==> config.mk <==
export PLATFORM = ihp-sg13g2
export DESIGN_NAME = ym3438_pg_accum
export DESIGN_NICKNAME = d
export VERILOG_FILES = /design/src/rtl/ym3438_pg_accum.sv
export SDC_FILE = /design/constraint.sdc
export NUM_CORES = 1
export LEC_CHECK = 0
export ABC_AREA = 1
export ABC_CLOCK_PERIOD_IN_PS = 8100
export BUFFER_PORTS_ARGS = -buffer_cell sg13g2_buf_2
export CELL_PAD_IN_SITES_DETAIL_PLACEMENT = 1
export CELL_PAD_IN_SITES_GLOBAL_PLACEMENT = 1
export CORE_MARGIN = 20
export CORE_UTILIZATION = 54
export CTS_CLUSTER_SIZE = 6
export DETAILED_ROUTE_END_ITERATION = 12
export GPL_TIMING_DRIVEN = 0
export HOLD_SLACK_MARGIN = 0.12
export PLACE_DENSITY_LB_ADDON = 0.1
export SYNTH_ARGS = -nofsm -noshare
export SYNTH_HDL_FRONTEND = slang
export SYNTH_SLANG_ARGS = --single-unit
==> constraint.sdc <==
create_clock -name MCLK -period 8.1 [get_ports MCLK]
set_input_delay 1.62 -clock MCLK [delete_from_list [all_inputs] [get_ports MCLK]]
set_output_delay 1.62 -clock MCLK [all_outputs]
set_load 0.1 [all_outputs]
==> src/rtl/ym3438_pg_accum.sv <==
// YM3438 phase generator: forms a per-slot phase increment from the LFO-modulated fnum,
// block, detune and multiple, then updates a 24-slot time-multiplexed 20-bit phase accumulator.
module ym3438_pg_accum #(
    parameter int unsigned SLOTS   = 24,
    parameter int unsigned PHASE_W = 20
) (
    input  logic        MCLK,
    input  logic        IC,
    input  logic        slot_en,
    input  logic        sync,
    input  logic [11:0] fnum_lfo,
    input  logic [2:0]  block,
    input  logic [5:0]  dt_delta,
    input  logic [3:0]  multi,
    input  logic        kon,
    output logic [9:0]  phase_out,
    output logic [4:0]  out_slot,
    output logic        out_valid
);

    localparam int unsigned TAG_W   = 5;
    localparam int unsigned S1_W    = 17;
    localparam int unsigned SHIFT_W = 19;
    localparam int unsigned OUT_W   = 10;

    // Slot counter
    logic [TAG_W-1:0]   in_slot_q, in_slot_d;
    logic [TAG_W-1:0]   tag_c;

    // Stage 1: detuned, octave-shifted frequency
    logic               s1_vld_q, s1_vld_d;
    logic [S1_W-1:0]    s1_q, s1_d;
    logic [3:0]         s1_multi_q, s1_multi_d;
    logic               s1_kon_q, s1_kon_d;
    logic [TAG_W-1:0]   s1_tag_q, s1_tag_d;

    // Stage 2: phase increment after the multiple
    logic               s2_vld_q, s2_vld_d;
    logic [PHASE_W-1:0] s2_inc_q, s2_inc_d;
    logic               s2_kon_q, s2_kon_d;
    logic [TAG_W-1:0]   s2_tag_q, s2_tag_d;

    // Stage 3: accumulator memory and registered outputs
    logic [PHASE_W-1:0] phase_mem_q [SLOTS];
    logic [9:0]         phase_out_q, phase_out_d;
    logic [4:0]         out_slot_q, out_slot_d;
    logic               out_valid_q, out_valid_d;

    logic [SHIFT_W-1:0] shifted_c;
    logic [S1_W-1:0]    base_c;
    logic [S1_W-1:0]    dt_ext_c;
    logic [PHASE_W-1:0] inc_c;
    logic [PHASE_W-1:0] cur_phase_c;
    logic [PHASE_W-1:0] new_phase_c;
    logic               wr_en_c;

    // Datapath and next-state logic; every register holds unless slot_en is high
    always_comb begin
        in_slot_d   = in_slot_q;
        s1_vld_d    = s1_vld_q;
        s1_d        = s1_q;
        s1_multi_d  = s1_multi_q;
        s1_kon_d    = s1_kon_q;
        s1_tag_d    = s1_tag_q;
        s2_vld_d    = s2_vld_q;
        s2_inc_d    = s2_inc_q;
        s2_kon_d    = s2_kon_q;
        s2_tag_d    = s2_tag_q;
        phase_out_d = phase_out_q;
        out_slot_d  = out_slot_q;
        out_valid_d = out_valid_q;

        tag_c     = sync ? '0 : in_slot_q;
        shifted_c = SHIFT_W'(fnum_lfo) << block;
        base_c    = S1_W'(shifted_c >> 2);
        dt_ext_c  = {{(S1_W-6){dt_delta[5]}}, dt_delta};

        // multi==0 means a half multiple rather than a zero increment
        if (s1_multi_q == 4'd0) begin
            inc_c = PHASE_W'(s1_q >> 1);
        end else begin
            inc_c = PHASE_W'(s1_q) * PHASE_W'(s1_multi_q);
        end

        cur_phase_c = phase_mem_q[s2_tag_q];
        new_phase_c = s2_kon_q ? '0 : cur_phase_c + s2_inc_q;
        wr_en_c     = slot_en && s2_vld_q;

        if (slot_en) begin
            in_slot_d  = (tag_c == TAG_W'(SLOTS - 1)) ? '0 : tag_c + TAG_W'(1);

            s1_vld_d   = 1'b1;
            s1_d       = base_c + dt_ext_c;
            s1_multi_d = multi;
            s1_kon_d   = kon;
            s1_tag_d   = tag_c;

            s2_vld_d   = s1_vld_q;
            s2_inc_d   = inc_c;
            s2_kon_d   = s1_kon_q;
            s2_tag_d   = s1_tag_q;

            out_valid_d = s2_vld_q;
            if (s2_vld_q) begin
                phase_out_d = new_phase_c[PHASE_W-1 -: OUT_W];
                out_slot_d  = s2_tag_q;
            end
        end
    end

    // Pipeline and output registers
    always_ff @(posedge MCLK) begin
        if (IC) begin
            in_slot_q   <= '0;
            s1_vld_q    <= 1'b0;
            s1_q        <= '0;
            s1_multi_q  <= '0;
            s1_kon_q    <= 1'b0;
            s1_tag_q    <= '0;
            s2_vld_q    <= 1'b0;
            s2_inc_q    <= '0;
            s2_kon_q    <= 1'b0;
            s2_tag_q    <= '0;
            phase_out_q <= '0;
            out_slot_q  <= '0;
            out_valid_q <= 1'b0;
        end else begin
            in_slot_q   <= in_slot_d;
            s1_vld_q    <= s1_vld_d;
            s1_q        <= s1_d;
            s1_multi_q  <= s1_multi_d;
            s1_kon_q    <= s1_kon_d;
            s1_tag_q    <= s1_tag_d;
            s2_vld_q    <= s2_vld_d;
            s2_inc_q    <= s2_inc_d;
            s2_kon_q    <= s2_kon_d;
            s2_tag_q    <= s2_tag_d;
            phase_out_q <= phase_out_d;
            out_slot_q  <= out_slot_d;
            out_valid_q <= out_valid_d;
        end
    end

    // Phase memory: one entry written per enabled step
    always_ff @(posedge MCLK) begin
        if (IC) begin
            for (int i = 0; i < int'(SLOTS); i++) begin
                phase_mem_q[i] <= '0;
            end
        end else if (wr_en_c) begin
            phase_mem_q[s2_tag_q] <= new_phase_c;
        end
    end

    assign phase_out = phase_out_q;
    assign out_slot  = out_slot_q;
    assign out_valid = out_valid_q;

endmodule

# After elaboration in Yosys (flattened, before gate mapping)
# Memory sizes are Yosys's and may differ from the RTL's. A register that Yosys moved wholly into a read port is not among the register bits.
# Cells that the tools add are included.
classes:
  add_sub_neg: 3
  muxes: 14
  mul: 1
  eq_ne: 1
  shift: 1
  n_reduce_logical: 4
op_table:
  columns: ["operator", "count"]
  rows:
  - ["20-bit 2-to-1 mux", 3]
  - ["5-bit 2-to-1 mux", 5]
  - ["20-bit adder", 1]
  - ["17-bit by 4-bit multiplier with 20-bit output", 1]
  - ["20-bit OR reduction", 1]
  - ["12-bit by 3-bit << shifter with 19-bit output", 1]
  - ["17-bit adder", 1]
  - ["1-bit 2-to-1 mux", 6]
  - ["5-bit by 1-bit adder with 5-bit output, second input constant", 1]
  - ["5-bit equality test, second input constant", 1]
  - ["4-bit zero test", 1]
  - ["2-bit AND reduction", 1]
  - ["1-bit logical AND", 1]
totals:
  regBits: 76
  output_inout_bits: 16
  ramBits: 480
  mem_count: 1
mem_list:
  columns: ["name", "depth", "word_bits", "rd", "rd_ports_with_merged_regs", "write_ports", "line", "source"]
  rows:
  - ["phase_mem_q", 24, 20, 1, 1, 24, "44", "logic [PHASE_W-1:0] phase_mem_q [SLOTS];"]

# Longest topological paths before layout
# Gate-level depths: netlist of the first run.
logic_depth:
  depth_word: 6
  depth_mapped: 38

# Worst setup path before layout of the first run
# OpenSTA, ideal clock, no wires.
synth_timing:
  path_type: "input to register"
  start: "input block[0]"
  end: "register s1_q[15]"
  arrival_time_ps: 3609
  setup_time_ps: 130
  required_time_ps: 7970
  setup_slack_ps: 4361
  path_stages: 34
  path_cell_list: "buf_8 > nand2_1 > inv_1 > a21oi_2 > nand2_1 > o21ai_1 > nand2b_1 > xnor2_1 > nor2_1 > nor2_1 > nor2_2 > nor2b_1 > a21oi_1 > nand2_1 > nand2_1 > nand2_2 > nand2_2 > nand2_2 > nand2_1 > nand2_1 > and2_1 > buf_2 > nor2_1 > nor2_1 > nor2_1 > nand2_1 > nand2_2 > nand3_1 > nand2_2 > nand3_1 > nand2b_1 > a21oi_1 > o21ai_1 > o21ai_1"
synth_between:
  elab_chain_len: 2
synth_lines:
  columns: ["item", "line", "source"]
  rows:
  - ["from (decl)", "12", "input logic [2:0] block,"]
  - ["12-bit by 3-bit << shifter with 19-bit output", "74", "shifted_c = SHIFT_W'(fnum_lfo) << block;"]
  - ["17-bit adder", "93", "s1_d = base_c + dt_ext_c;"]
  - ["to (signal assigned)", "116", "s1_q <= '0;"]
  - ["to (signal assigned)", "130", "s1_q <= s1_d;"]
  - ["to (decl)", "32", "logic [S1_W-1:0] s1_q, s1_d;"]
# No other way between the ends.
# A chain may end at the register's enable or synchronous reset.

==> impl_results.html, run 1 <==
<table>
<tr><th>Metric</th><th>Value</th></tr>
<tr><th colspan="2">Run status</th></tr>
<tr><td>Status</td><td>complete, but fails checks</td></tr>
<tr><td>Failing checks</td><td>max-fanout violations</td></tr>
<tr><th colspan="2">Power and ir drop</th></tr>
<tr><td>Proportion of power drawn by flip-flops and latches</td><td>~49%</td></tr>
<tr><td>Comb power frac</td><td>~5.4%</td></tr>
<tr><td>Power dissipated by switching net loads</td><td>roughly 0.0018 W</td></tr>
<tr><td>Static leakage</td><td>between 2000 and 2500 nW</td></tr>
<tr><td>Switching Fraction</td><td>around 18%</td></tr>
<tr><td>Worst voltage drop across the vdd grid</td><td>approximately 3400 uV</td></tr>
<tr><td>Pwr dens</td><td>approximately 120 mW/mm2</td></tr>
<tr><td>Cell-internal power</td><td>between 0.008 and 0.009 W</td></tr>
<tr><td>Fraction of power consumed by the clock network</td><td>between 40% and 50%</td></tr>
<tr><th colspan="2">Min path</th></tr>
<tr><td>Hold Crit Start</td><td>s1_kon_q</td></tr>
<tr><td>Path category of the worst min-delay check</td><td>reg2reg</td></tr>
<tr><th colspan="2">Clocking</th></tr>
<tr><td>Maximum number of buffers from clock root to sink</td><td>4</td></tr>
<tr><td>CTS sink count</td><td>about 700</td></tr>
<tr><td>Postcts setup bufs</td><td>0</td></tr>
<tr><td>Clk Latency, worst-skew pair</td><td>410 ps</td></tr>
<tr><td>Depth of the CTS H-tree</td><td>5</td></tr>
<tr><td>Clock-pin slew of the registers on the worst-case setup and hold paths</td><td>about 20 ps</td></tr>
<tr><td>TritonCTS Buffers</td><td>170</td></tr>
<tr><td>Master cell of the clock root buffer</td><td>sg13g2_buf_16</td></tr>
<tr><td>CTS tree</td><td>done</td></tr>
<tr><th colspan="2">STA</th></tr>
<tr><td>F_max</td><td>between 100 and 150 MHz</td></tr>
<tr><td>Final clock period utilization by the worst path</td><td>approximately 95%</td></tr>
<tr><td>Setup TNS Final</td><td>0 ps</td></tr>
<tr><td>Count of final max-slew check failures</td><td>0</td></tr>
<tr><td>Fin crit period</td><td>7720 ps</td></tr>
<tr><td>Final hold violations</td><td>0</td></tr>
<tr><td>Pin slew with the least headroom to its limit</td><td>between 500 and 600 ps</td></tr>
<tr><td>Max-Slew Margin vs Limit</td><td>79.0%</td></tr>
<tr><td>Max-fanout violation count</td><td>1</td></tr>
<tr><td>Setup repair after global routing missed its margin</td><td>false</td></tr>
<tr><td>Count of final setup violators</td><td>0</td></tr>
<tr><td>Setup skew after layout</td><td>22.1 ps</td></tr>
<tr><td>Post-route worst hold slack</td><td>between 200 and 300 ps</td></tr>
<tr><th colspan="2">Yosys</th></tr>
<tr><td>#FFs+latches synth</td><td>721</td></tr>
<tr><td>Sequential cell area fraction in the yosys report</td><td>slightly above 50%</td></tr>
<tr><td>Cells after synthesis</td><td>4615</td></tr>
<tr><td>Number of distinct library cells after synthesis</td><td>35</td></tr>
<tr><td>Most common flop cell mapped by yosys</td><td>sg13g2_dfrbpq_1</td></tr>
<tr><td>Average instance area after synthesis</td><td>roughly 15 um2</td></tr>
<tr><td>Summed instance area of the synthesized netlist</td><td>0.0699 mm2</td></tr>
<tr><td>Warnings from Yosys</td><td>1</td></tr>
<tr><th colspan="2">Floorplan</th></tr>
<tr><td>Horizontal die dimension</td><td>400 um</td></tr>
<tr><td>Starting density of the core</td><td>54.7%</td></tr>
<tr><td>Standard-cell row count</td><td>94</td></tr>
<tr><td>Tap cells</td><td>0</td></tr>
<tr><td>Boundary Pins</td><td>46</td></tr>
<tr><td>Die height</td><td>400 um</td></tr>
<tr><td>Floorplan die area</td><td>roughly 0.16 mm2</td></tr>
<tr><td>Area inside the core boundary</td><td>0.128 mm2</td></tr>
<tr><th colspan="2">Setup path</th></tr>
<tr><td>Required time at the worst-slack endpoint</td><td>8380 ps</td></tr>
<tr><td>Worst setup path class</td><td>reg2reg</td></tr>
<tr><td>Maximum fanout count along the critical path</td><td>8</td></tr>
<tr><td>Kind of start point of the critical path</td><td>flip-flop</td></tr>
<tr><td>Delay of the slowest critical-path stage</td><td>roughly 300 ps</td></tr>
<tr><td>Master of the slowest instance on the critical path</td><td>sg13g2_buf_1</td></tr>
<tr><td>Most numerous cell on the critical path</td><td>sg13g2_buf_1</td></tr>
<tr><td>Worst endpoint data arrival time</td><td>8000 ps</td></tr>
<tr><td>CP Capture Type</td><td>flip-flop</td></tr>
<tr><th colspan="2">Global routing</th></tr>
<tr><td>Total overflow reported by the global router</td><td>0</td></tr>
<tr><td>Pin count of the biggest net entering global routing</td><td>17</td></tr>
<tr><td>Initial antenna violation count</td><td>0</td></tr>
<tr><td>Via count of the first global-routing pass</td><td>roughly 38000</td></tr>
<tr><td>Global-route usage over all layers</td><td>19.0%</td></tr>
<tr><td>Global-route wire length before repair</td><td>around 340 mm</td></tr>
<tr><th colspan="2">Placement</th></tr>
<tr><td>Routability cong.</td><td>around 0.5</td></tr>
<tr><td>HPWL reported at the end of detailed placement</td><td>around 180 mm</td></tr>
<tr><td>Placement-stage cell area</td><td>between 0.07 and 0.08 mm2</td></tr>
<tr><td># port buffers</td><td>39</td></tr>
<tr><th colspan="2">Run</th></tr>
<tr><td>Max Cap Viol</td><td>0</td></tr>
<tr><th colspan="2">Drt</th></tr>
<tr><td>Length of routed wiring on Metal2</td><td>between 100 and 150 mm</td></tr>
<tr><td>Vias per std cell</td><td>roughly 6.7</td></tr>
<tr><td>Via total after detailed routing</td><td>between 30000 and 40000</td></tr>
<tr><td>DRT antenna net count</td><td>0</td></tr>
<tr><td>Residual DRC</td><td>0</td></tr>
<tr><td>Metal3 layer wire length in the routed design</td><td>103 mm</td></tr>
<tr><td>Average detailed-routed wire length per instance</td><td>~40 um</td></tr>
<tr><td>Metal4 routed wirelength</td><td>around 24 mm</td></tr>
<tr><td>DR pass1 iterations</td><td>5</td></tr>
<tr><td>Total wire length after detailed routing</td><td>around 240 mm</td></tr>
<tr><td>First DRT Iteration DRCs</td><td>3657</td></tr>
<tr><th colspan="2">Finish</th></tr>
<tr><td>Number of fillers in the final layout</td><td>between 8000 and 9000</td></tr>
<tr><td>Share of layout cells above drive strength 1</td><td>around 7.5%</td></tr>
<tr><td>Layout Nets</td><td>between 5000 and 6000</td></tr>
<tr><td>Final cell utilization of the core</td><td>between 60 and 70%</td></tr>
<tr><td>Signed area change from the synthesized netlist to the final layout</td><td>23.3%</td></tr>
<tr><td>Post-route design area</td><td>0.0862 mm2</td></tr>
<tr><td>Diode count</td><td>0</td></tr>
</table>
-- synthesized netlist by cell type (30+ instances only) --
cell | n | share of area, %
sg13g2_nand2_1 | 813 | 8.4
sg13g2_xnor2_1 | 63 | 1.3
sg13g2_o21ai_1 | 728 | 9.4
sg13g2_a21o_1 | 81 | 1.5
sg13g2_inv_1 | 285 | 2.2
sg13g2_buf_2 | 43 | 0.56
sg13g2_nand3_1 | 238 | 3.1
sg13g2_nor2_1 | 338 | 3.5
sg13g2_buf_4 | 56 | 1.2
sg13g2_nand2_2 | 30 | 0.47
sg13g2_a22oi_1 | 56 | 0.87
sg13g2_a21oi_1 | 538 | 7.0
sg13g2_nand2b_1 | 142 | 1.8
sg13g2_buf_1 | 242 | 2.5
sg13g2_xor2_1 | 41 | 0.85
sg13g2_dfrbpq_1 | 721 | 51
sg13g2_buf_8 | 51 | 1.7
-- final cells by class --
cell class | instances | area (um2) | area share [%]
buffer | 403 | 4660 | 5.41
clock buffer | 177 | 8030 | 9.32
clock inverter | 2 | 16.3 | 0.0189
inverter | 290 | 1620 | 1.88
multi-input combinational | 3200 | 28300 | 32.8
sequential | 721 | 35300 | 41.0
tie | 721 | 5230 | 6.07
timing repair buffer | 405 | 3010 | 3.50
-- layer usage --
layer	vias up	part of all wire (%)	global-route usage, %
Metal1	17800	-	-
Metal2	19100	45	44.1
Metal3	2552	43	29.8
Metal4	134	10	3.30
Metal5	-	0.99	0.425
-- stage by stage --
stage / total power (W) / cells / worst slack (ps)
2_1_floorplan: 0.00521 / 5335 / 4360
3_3_place_gp: 0.00535 / 5374 / 4090
3_5_place_dp: 0.00541 / 5740 / 715
4_1_cts: 0.00990 / 5919 / 452
5_1_grt: 0.0101 / 5919 / 11.5
6_report: 0.00998 / 5919 / 380
-- power by group through the flow --
stage                     registers (W)  clock network [W]  logic (W)
final                           0.00487            0.00457   0.000542
after global routing            0.00487            0.00467   0.000580
after CTS                       0.00487            0.00452   0.000514
after detailed placement        0.00490                  0   0.000504
after global placement          0.00490                  0   0.000451
after floorplan                 0.00491                  0   0.000305
-- critical path, delay by kind of cell (launching register included) --
kind	cells	cell delay, ps
buffers and inverters	35	6080
AND/OR/NAND/NOR	9	900
flip-flops	1	210
XOR/XNOR	1	200
AO/OA/AOI/OAI	1	140
-- logic make-up (layout without fill, tap and decap cells) --
family,Yosys count,count (layout),share of synthesized area [%]
simple gates,1662,1662,18.9
flops,721,721,50.5
compound gates,1427,1427,19.3
other cells,1,721,0.0104
xor+xnor,104,104,2.16
mux,7,7,0.182
buf+inv,693,1277,8.98
-- sequential cells by signal, summed over array words and instances, names as in the netlist, named ones only --
| name | cells |
|---|---|
| in_slot_q | 5 |
| out_slot | 5 |
| out_valid | 1 |
| phase_mem_q | 640 |
| phase_out | 10 |
| s1_kon_q | 1 |
| s1_multi_q | 4 |
| s1_q | 17 |
| s1_tag_q | 5 |
| s1_vld_q | 1 |
| s2_inc_q | 20 |
| s2_kon_q | 1 |
| s2_tag_q | 5 |
| s2_vld_q | 1 |
-- repair_timing --
item,4_1_cts,5_1_grt
gates resized for setup,0,1
hold buffers,0,0
endpoints found under the setup margin,0,14
-- worst paths after layout --
kind	end	slack [ps]	cells past startpoint
max	phase_mem_q[7][19]	380	46
min	s2_kon_q	280	2
max reg2reg	phase_mem_q[7][19]	380	46
min reg2reg	s2_kon_q	280	2
-- cell usage in the layout, fill, tap and decap left out, types with 5 or more instances in the layout --
cell type	n
sg13g2_a21o_1	81
sg13g2_and2_1	9
sg13g2_mux2_1	7
sg13g2_o21ai_1	728
sg13g2_a21oi_2	5
sg13g2_nand2_2	30
sg13g2_nand2_1	813
sg13g2_buf_4	56
sg13g2_buf_8	51
sg13g2_nor2_1	338
sg13g2_nand3b_1	20
sg13g2_inv_1	286
sg13g2_a221oi_1	19
sg13g2_nand2b_1	142
sg13g2_dfrbpq_1	721
sg13g2_buf_1	607
sg13g2_buf_16	188
sg13g2_tiehi	721
sg13g2_xnor2_1	63
sg13g2_a22oi_1	56
sg13g2_nor2_2	23
sg13g2_buf_2	83
sg13g2_nor3_1	16
sg13g2_nand3_1	238
sg13g2_a21oi_1	538
sg13g2_nor2b_1	26
sg13g2_xor2_1	41
No activity file was read; power rests on OpenSTA's default activity.
==> inputs of run 2 (changes only) <==
--- a/config.mk
+++ b/config.mk
@@ -16,7 +16,7 @@
 export DETAILED_ROUTE_END_ITERATION = 12
 export GPL_TIMING_DRIVEN = 0
 export HOLD_SLACK_MARGIN = 0.12
-export PLACE_DENSITY_LB_ADDON = 0.1
+export PLACE_DENSITY = 0.92
 export SYNTH_ARGS = -nofsm -noshare
 export SYNTH_HDL_FRONTEND = slang
 export SYNTH_SLANG_ARGS = --single-unit
==> impl_results.html, run 2 (synthesis gave the netlist of run 1 again) <==
<table>
<tr><th>Metric</th><th>Value</th></tr>
<tr><th colspan="2">Global routing</th></tr>
<tr><td>Initial antenna violation count</td><td>1 (+1)</td></tr>
<tr><td>Total overflow reported by the global router</td><td>0 (unchanged)</td></tr>
<tr><td>Global-route wire length before repair</td><td>383 mm (+14%)</td></tr>
<tr><td>Pin count of the biggest net entering global routing</td><td>17 (unchanged)</td></tr>
<tr><td>Global-route usage over all layers</td><td>22.0% (+3.0 points)</td></tr>
<tr><td>Via count of the first global-routing pass</td><td>40700 (+6.0%)</td></tr>
<tr><th colspan="2">Placement</th></tr>
<tr><td>Routability cong.</td><td>0.486 (-0.59%)</td></tr>
<tr><td># port buffers</td><td>39 (unchanged)</td></tr>
<tr><td>Number of placed instances, taps included</td><td>5740 (unchanged)</td></tr>
<tr><td>HPWL reported at the end of detailed placement</td><td>185 mm (+5.1%)</td></tr>
<tr><td>Dpl ws</td><td>652 ps (-62.5 ps)</td></tr>
<tr><th colspan="2">Power and ir drop</th></tr>
<tr><td>Comb power frac</td><td>5.7% (+0.3 points)</td></tr>
<tr><td>Worst voltage drop across the vdd grid</td><td>3310 uV (-3.9%)</td></tr>
<tr><td>Switching Fraction</td><td>18.8% (+0.68 points)</td></tr>
<tr><td>Total Power Consumption</td><td>0.0101 W (+0.84%)</td></tr>
<tr><td>Static leakage</td><td>2420 nW (-2.2%)</td></tr>
<tr><td>Power dissipated by switching net loads</td><td>0.00189 W (+4.6%)</td></tr>
<tr><td>Proportion of power drawn by flip-flops and latches</td><td>48.3% (-0.4 points)</td></tr>
<tr><td>Cell-internal power</td><td>0.00817 W (about the same)</td></tr>
<tr><td>Fraction of power consumed by the clock network</td><td>46.0% (+0.2 points)</td></tr>
<tr><td>Pwr dens</td><td>117 mW/mm2 (+0.84%)</td></tr>
<tr><th colspan="2">STA</th></tr>
<tr><td>Count of final max-slew check failures</td><td>0 (unchanged)</td></tr>
<tr><td>Setup TNS Final</td><td>0 ps (unchanged)</td></tr>
<tr><td>Count of final setup violators</td><td>0 (unchanged)</td></tr>
<tr><td>Setup skew after layout</td><td>19.6 ps (-2.52 ps)</td></tr>
<tr><td>Crit path setup slack, layout</td><td>257 ps (-123 ps)</td></tr>
<tr><td>Max-Slew Margin vs Limit</td><td>76.0% (-2.9 points)</td></tr>
<tr><td>Fin crit period</td><td>7840 ps (+123 ps)</td></tr>
<tr><td>Final hold violations</td><td>0 (unchanged)</td></tr>
<tr><td>Final clock period utilization by the worst path</td><td>96.8% (+1.5 points)</td></tr>
<tr><td>Pin slew with the least headroom to its limit</td><td>601 ps (+72.9 ps)</td></tr>
<tr><td>Max-fanout violation count</td><td>1 (unchanged)</td></tr>
<tr><td>Setup repair after global routing missed its margin</td><td>false</td></tr>
<tr><td>F_max</td><td>127 MHz (-1.6%)</td></tr>
<tr><th colspan="2">Setup path</th></tr>
<tr><td>Setup slack of the most critical reg-to-reg path</td><td>260 ps (-120 ps)</td></tr>
<tr><td>Most numerous cell on the critical path</td><td>sg13g2_buf_1</td></tr>
<tr><td>Kind of start point of the critical path</td><td>flip-flop</td></tr>
<tr><td>Maximum fanout count along the critical path</td><td>8 (unchanged)</td></tr>
<tr><td>Master of the slowest instance on the critical path</td><td>sg13g2_buf_1</td></tr>
<tr><td>Worst setup path class</td><td>reg2reg</td></tr>
<tr><td>Delay of the slowest critical-path stage</td><td>300 ps (about the same)</td></tr>
<tr><td>Worst endpoint data arrival time</td><td>8100 ps (+100 ps)</td></tr>
<tr><td>Required time at the worst-slack endpoint</td><td>8360 ps (-20 ps)</td></tr>
<tr><td>CP Capture Type</td><td>flip-flop</td></tr>
<tr><th colspan="2">Clocking</th></tr>
<tr><td>CTS sink count</td><td>721 (unchanged)</td></tr>
<tr><td>Maximum number of buffers from clock root to sink</td><td>4 (unchanged)</td></tr>
<tr><td>Clk Latency, worst-skew pair</td><td>410 ps (about the same)</td></tr>
<tr><td>Depth of the CTS H-tree</td><td>5 (unchanged)</td></tr>
<tr><td>Clock-pin slew of the registers on the worst-case setup and hold paths</td><td>20 ps (about the same)</td></tr>
<tr><td>Master cell of the clock root buffer</td><td>sg13g2_buf_16</td></tr>
<tr><td>CTS tree</td><td>done</td></tr>
<tr><td>TritonCTS Buffers</td><td>170 (unchanged)</td></tr>
<tr><td>Postcts setup bufs</td><td>0 (unchanged)</td></tr>
<tr><th colspan="2">Finish</th></tr>
<tr><td>Fin cells</td><td>5919 (unchanged)</td></tr>
<tr><td>Diode count</td><td>0 (unchanged)</td></tr>
<tr><td>Final cell utilization of the core</td><td>67.5% (about the same)</td></tr>
<tr><td>Share of layout cells above drive strength 1</td><td>7.54% (+0.017 points)</td></tr>
<tr><td>Most common library cell in the layout ignoring fill and taps</td><td>sg13g2_nand2_1</td></tr>
<tr><td>Register containing the most flip-flops in the final layout</td><td>phase_mem_q</td></tr>
<tr><td>Number of flip-flops in the largest register</td><td>640 (unchanged)</td></tr>
<tr><td>Leading cell types in the layout, fill and taps excluded</td><td>sg13g2_nand2_1, sg13g2_o21ai_1, sg13g2_dfrbpq_1, sg13g2_tiehi, sg13g2_buf_1</td></tr>
<tr><td>Number of fillers in the final layout</td><td>8415 (+0.39%)</td></tr>
<tr><td>Layout Nets</td><td>5942 (unchanged)</td></tr>
<tr><td>Registers with the highest flip-flop counts</td><td>phase_mem_q: 640 flops, s2_inc_q: 20 flops, s1_q: 17 flops</td></tr>
<tr><td>Signed area change from the synthesized netlist to the final layout</td><td>23.3% (about the same)</td></tr>
<tr><th colspan="2">Drt</th></tr>
<tr><td>DR pass1 iterations</td><td>5 (unchanged)</td></tr>
<tr><td>Vias per std cell</td><td>7.22 (+8.1%)</td></tr>
<tr><td>First DRT Iteration DRCs</td><td>5172 (+41%)</td></tr>
<tr><td>Residual DRC</td><td>0 (unchanged)</td></tr>
<tr><td>Via total after detailed routing</td><td>42800 (+8.1%)</td></tr>
<tr><td>Total wire length after detailed routing</td><td>276 mm (+16%)</td></tr>
<tr><td>DRT antenna net count</td><td>0 (unchanged)</td></tr>
<tr><td>Average detailed-routed wire length per instance</td><td>46.7 um (+16%)</td></tr>
<tr><th colspan="2">Run status</th></tr>
<tr><td>Failing checks</td><td>max-fanout violations</td></tr>
<tr><td>Status</td><td>complete, but fails checks</td></tr>
<tr><th colspan="2">Floorplan</th></tr>
<tr><td>Floorplan die area</td><td>0.160 mm2 (unchanged)</td></tr>
<tr><td>Standard-cell row count</td><td>94 (unchanged)</td></tr>
<tr><td>Starting density of the core</td><td>54.7% (unchanged)</td></tr>
<tr><td>Die height</td><td>400 um (unchanged)</td></tr>
<tr><td>Boundary Pins</td><td>46 (unchanged)</td></tr>
<tr><td>Horizontal die dimension</td><td>400 um (unchanged)</td></tr>
<tr><td>Tap cells</td><td>0 (unchanged)</td></tr>
<tr><td>Area inside the core boundary</td><td>0.128 mm2 (unchanged)</td></tr>
<tr><th colspan="2">Run</th></tr>
<tr><td>Max Cap Viol</td><td>0 (unchanged)</td></tr>
<tr><th colspan="2">Min path</th></tr>
<tr><td>Path category of the worst min-delay check</td><td>reg2reg</td></tr>
</table>
run 2: changes by cell type in the layout (fill, tap and decap cells not counted):
| cell | delta |
|---|---|
| sg13g2_buf_1 | -1 |
| sg13g2_buf_2 | +1 |
run 2: timing repair:
action	in CTS	in global routing
setup endpoints to repair	0	72
gates resized for setup	0	2
hold buffers	0	0
run 2: stage by stage:
step           hold WS, ps  area, um2
2_1_floorplan          266      75100
3_3_place_gp           275      75500
3_5_place_dp           280      78100
4_1_cts                289      86200
5_1_grt                304      86200
6_report               291      86200
run 2: power by group through the flow:
stage / logic (W) / registers, W / clock network [W]
6_report: 0.000575 / 0.00487 / 0.00463
5_1_grt: 0.000606 / 0.00487 / 0.00470
4_1_cts: 0.000535 / 0.00487 / 0.00455
3_5_place_dp: 0.000518 / 0.00490 / 0
3_3_place_gp: 0.000459 / 0.00490 / 0
2_1_floorplan: 0.000305 / 0.00491 / 0
run 2: worst max-delay path, delay by kind of cell (launching register included):
family / cells / cell delay, ps
buffers and inverters: 33 / 6280
AO/OA/AOI/OAI: 8 / 970
AND/OR/NAND/NOR: 2 / 230
flip-flops: 1 / 210
run 2: final timing paths:
check | cells after the start | to | startpoint
setup / recovery | 43 | phase_mem_q[2][17] | flip-flop
hold / removal | 2 | phase_mem_q[14][8] | phase_mem_q[14][8]
setup reg to reg | 43 | phase_mem_q[2][17] | flip-flop
hold reg to reg | 2 | phase_mem_q[14][8] | phase_mem_q[14][8]
run 2: final cells by class:
cell class | instances | area, um2 | share of cell area, %
repair buffers | 405 | 3010 | 3.50
inverters | 290 | 1620 | 1.88
flip-flops and latches | 721 | 35300 | 41.0
clock inverters | 2 | 16.3 | 0.0189
clock buffers | 177 | 8030 | 9.32
multi-input cells | 3200 | 28300 | 32.8
tie cells | 721 | 5230 | 6.07
plain buffers | 403 | 4660 | 5.41
run 2: metal layers:
| metal | GRT usage, % | wire length [um] | vias to the layer above |
|---|---|---|---|
| Metal4 | 9.21 | 48500 | 372 |
| Metal2 | 49.3 | 115000 | 20600 |
| Metal5 | 0.550 | 3870 | - |
| Metal1 | - | - | 17700 |
| Metal3 | 31.6 | 109000 | 4027 |
==> inputs of run 3 (changes only) <==
--- a/config.mk
+++ b/config.mk
@@ -17,6 +17,7 @@
 export GPL_TIMING_DRIVEN = 0
 export HOLD_SLACK_MARGIN = 0.12
 export PLACE_DENSITY = 0.92
+export SETUP_SLACK_MARGIN = 0.4
 export SYNTH_ARGS = -nofsm -noshare
 export SYNTH_HDL_FRONTEND = slang
 export SYNTH_SLANG_ARGS = --single-unit
==> impl_results.html, run 3 (synthesis gave the netlist of run 1 again) <==
<table>
<tr><th>Metric</th><th>Value</th></tr>
<tr><th colspan="2">STA</th></tr>
<tr><td>Count of final max-slew check failures</td><td>0 (unchanged)</td></tr>
<tr><td>Fin crit period</td><td>7600 ps (-246 ps)</td></tr>
<tr><td>Max-fanout violation count</td><td>1 (unchanged)</td></tr>
<tr><td>F_max</td><td>132 MHz (+3.2%)</td></tr>
<tr><td>Max-Slew Margin vs Limit</td><td>74.5% (-1.5 points)</td></tr>
<tr><td>Setup TNS Final</td><td>0 ps (unchanged)</td></tr>
<tr><td>Count of final setup violators</td><td>0 (unchanged)</td></tr>
<tr><td>Pin slew with the least headroom to its limit</td><td>639 ps (+38.2 ps)</td></tr>
<tr><td>Setup repair after global routing missed its margin</td><td>false</td></tr>
<tr><td>Final hold violations</td><td>0 (unchanged)</td></tr>
<tr><td>Final clock period utilization by the worst path</td><td>93.8% (-3.0 points)</td></tr>
<tr><td>Setup skew after layout</td><td>16.4 ps (-3.24 ps)</td></tr>
<tr><th colspan="2">Finish</th></tr>
<tr><td>Post-route design area</td><td>0.0862 mm2 (about the same)</td></tr>
<tr><td>Share of layout cells above drive strength 1</td><td>7.59% (+0.051 points)</td></tr>
<tr><td>Most common library cell in the layout ignoring fill and taps</td><td>sg13g2_nand2_1</td></tr>
<tr><td>Diode count</td><td>0 (unchanged)</td></tr>
<tr><td>Layout Nets</td><td>5942 (unchanged)</td></tr>
<tr><td>Registers with the highest flip-flop counts</td><td>phase_mem_q: 640 flops, s2_inc_q: 20 flops, s1_q: 17 flops</td></tr>
<tr><td>Number of flip-flops in the largest register</td><td>640 (unchanged)</td></tr>
<tr><td>Signed area change from the synthesized netlist to the final layout</td><td>23.3% (about the same)</td></tr>
<tr><td>Register containing the most flip-flops in the final layout</td><td>phase_mem_q</td></tr>
<tr><td>Leading cell types in the layout, fill and taps excluded</td><td>sg13g2_nand2_1, sg13g2_o21ai_1, sg13g2_dfrbpq_1, sg13g2_tiehi, sg13g2_buf_1</td></tr>
<tr><td>Number of fillers in the final layout</td><td>8415 (unchanged)</td></tr>
<tr><th colspan="2">Run status</th></tr>
<tr><td>Failing checks</td><td>max-fanout violations</td></tr>
<tr><td>Status</td><td>complete, but fails checks</td></tr>
<tr><th colspan="2">Floorplan</th></tr>
<tr><td>Floorplan die area</td><td>0.160 mm2 (unchanged)</td></tr>
<tr><td>Area inside the core boundary</td><td>0.128 mm2 (unchanged)</td></tr>
<tr><td>Tap cells</td><td>0 (unchanged)</td></tr>
<tr><td>Starting density of the core</td><td>54.7% (unchanged)</td></tr>
<tr><td>Boundary Pins</td><td>46 (unchanged)</td></tr>
<tr><td>Standard-cell row count</td><td>94 (unchanged)</td></tr>
<tr><td>Horizontal die dimension</td><td>400 um (unchanged)</td></tr>
<tr><td>Die height</td><td>400 um (unchanged)</td></tr>
<tr><th colspan="2">Drt</th></tr>
<tr><td>Total wire length after detailed routing</td><td>277 mm (about the same)</td></tr>
<tr><td>Length of routed wiring on Metal2</td><td>115 mm (-0.11%)</td></tr>
<tr><td>First DRT Iteration DRCs</td><td>5291 (+2.3%)</td></tr>
<tr><td>Average detailed-routed wire length per instance</td><td>46.7 um (about the same)</td></tr>
<tr><td>Metal3 layer wire length in the routed design</td><td>109 mm (about the same)</td></tr>
<tr><td>DR pass1 iterations</td><td>5 (unchanged)</td></tr>
<tr><td>Via total after detailed routing</td><td>42800 (+0.18%)</td></tr>
<tr><td>Residual DRC</td><td>0 (unchanged)</td></tr>
<tr><td>Metal4 routed wirelength</td><td>48.6 mm (+0.12%)</td></tr>
<tr><td>Vias per std cell</td><td>7.24 (+0.18%)</td></tr>
<tr><td>DRT antenna net count</td><td>0 (unchanged)</td></tr>
<tr><th colspan="2">Clocking</th></tr>
<tr><td>Maximum number of buffers from clock root to sink</td><td>4 (unchanged)</td></tr>
<tr><td>TritonCTS Buffers</td><td>170 (unchanged)</td></tr>
<tr><td>Master cell of the clock root buffer</td><td>sg13g2_buf_16</td></tr>
<tr><td>Postcts setup bufs</td><td>0 (unchanged)</td></tr>
<tr><td>Clk Latency, worst-skew pair</td><td>410 ps (about the same)</td></tr>
<tr><td>Depth of the CTS H-tree</td><td>5 (unchanged)</td></tr>
<tr><td>CTS sink count</td><td>721 (unchanged)</td></tr>
<tr><td>Hold buffer count at cts</td><td>0 (unchanged)</td></tr>
<tr><td>CTS tree</td><td>done</td></tr>
<tr><td>Clock-pin slew of the registers on the worst-case setup and hold paths</td><td>20 ps (about the same)</td></tr>
<tr><th colspan="2">Global routing</th></tr>
<tr><td>Initial antenna violation count</td><td>1 (unchanged)</td></tr>
<tr><td>Pin count of the biggest net entering global routing</td><td>17 (unchanged)</td></tr>
<tr><td>Global-route wire length before repair</td><td>383 mm (about the same)</td></tr>
<tr><td>Total overflow reported by the global router</td><td>0 (unchanged)</td></tr>
<tr><td>Via count of the first global-routing pass</td><td>40700 (-0.015%)</td></tr>
<tr><td>Global-route usage over all layers</td><td>22.0% (about the same)</td></tr>
<tr><th colspan="2">Setup path</th></tr>
<tr><td>Maximum fanout count along the critical path</td><td>8 (unchanged)</td></tr>
<tr><td>Delay of the slowest critical-path stage</td><td>270 ps (-30 ps)</td></tr>
<tr><td>Most numerous cell on the critical path</td><td>sg13g2_buf_1</td></tr>
<tr><td>Worst endpoint data arrival time</td><td>7870 ps (-230 ps)</td></tr>
<tr><td>Required time at the worst-slack endpoint</td><td>8370 ps (about the same)</td></tr>
<tr><td>Kind of start point of the critical path</td><td>flip-flop</td></tr>
<tr><td>CP Capture Type</td><td>flip-flop</td></tr>
<tr><td>Master of the slowest instance on the critical path</td><td>sg13g2_buf_1</td></tr>
<tr><td>Worst setup path class</td><td>reg2reg</td></tr>
<tr><td>Buf+Inv Stages, Crit Path</td><td>32 (-3.0%)</td></tr>
<tr><td>Largest delay contributor family on the critical path</td><td>buffers and inverters</td></tr>
<tr><th colspan="2">Placement</th></tr>
<tr><td>Placement-stage cell area</td><td>0.0781 mm2 (unchanged)</td></tr>
<tr><td>HPWL reported at the end of detailed placement</td><td>185 mm (unchanged)</td></tr>
<tr><td># port buffers</td><td>39 (unchanged)</td></tr>
<tr><td>Routability cong.</td><td>0.486 (unchanged)</td></tr>
<tr><th colspan="2">Run</th></tr>
<tr><td>Max Cap Viol</td><td>0 (unchanged)</td></tr>
<tr><th colspan="2">Power and ir drop</th></tr>
<tr><td>Worst voltage drop across the vdd grid</td><td>3310 uV (about the same)</td></tr>
<tr><td>Static leakage</td><td>2420 nW (about the same)</td></tr>
<tr><td>Pwr dens</td><td>117 mW/mm2 (about the same)</td></tr>
<tr><th colspan="2">Min path</th></tr>
<tr><td>Path category of the worst min-delay check</td><td>reg2reg</td></tr>
</table>
[run 3: path summary, 6_finish.rpt]
path / from / to / slack [ps] / cells past startpoint
hold reg to reg: phase_mem_q[14][8] / phase_mem_q[14][8] / 290 / 2
hold / removal: phase_mem_q[14][8] / phase_mem_q[14][8] / 290 / 2
setup reg to reg: flip-flop / phase_mem_q[5][19] / 500 / 46
setup / recovery: flip-flop / phase_mem_q[5][19] / 500 / 46
[run 3: through the flow]
step	setup WS, ps	hold slack [ps]	power, W	util (%)	instances
3_3_place_gp	4080	275	0.00536	59.1	5374
2_1_floorplan	4360	266	0.00521	-	5335
3_5_place_dp	652	280	0.00542	61.2	5740
5_1_grt	402	304	0.0102	67.5	5919
6_report	502	291	0.0101	67.5	5919
4_1_cts	493	289	0.00995	67.5	5919
[run 3: power breakdown]
group / internal [W] / switching, W
sequential: 0.00486 / 0.00000796
combinational: 0.000139 / 0.000435
clock: 0.00318 / 0.00144
[run 3: layout make-up]
| cell class | count | area [um2] | share of cell area [%] |
|---|---|---|---|
| clock inverter | 2 | 16.3 | 0.0189 |
| tie | 721 | 5230 | 6.07 |
| multi-input combinational | 3200 | 28300 | 32.8 |
| timing repair buffer | 405 | 3020 | 3.50 |
| clock buffer | 177 | 8030 | 9.32 |
| inverter | 290 | 1620 | 1.88 |
| buffer | 403 | 4660 | 5.41 |
| sequential | 721 | 35300 | 41.0 |
[run 3: metal layers]
layer / global-route usage (%) / vias up / share of wire [%]
Metal2: 49.3 / 20700 / 41
Metal4: 9.16 / 357 / 18
Metal5: 0.550 / - / 1.5
Metal3: 31.6 / 4068 / 39
Metal1: - / 17700 / -
[run 3: worst min-delay path, cell delays in order, from the launching register on]
cell and delay [ps]:
sg13g2_dfrbpq_1 170, sg13g2_nand2_1 40, sg13g2_o21ai_1 40
[run 3: what timing repair did]
action,in CTS,in global routing
gates resized for setup,1,4
setup endpoints to repair,5,93
hold endpoints to repair,0,0
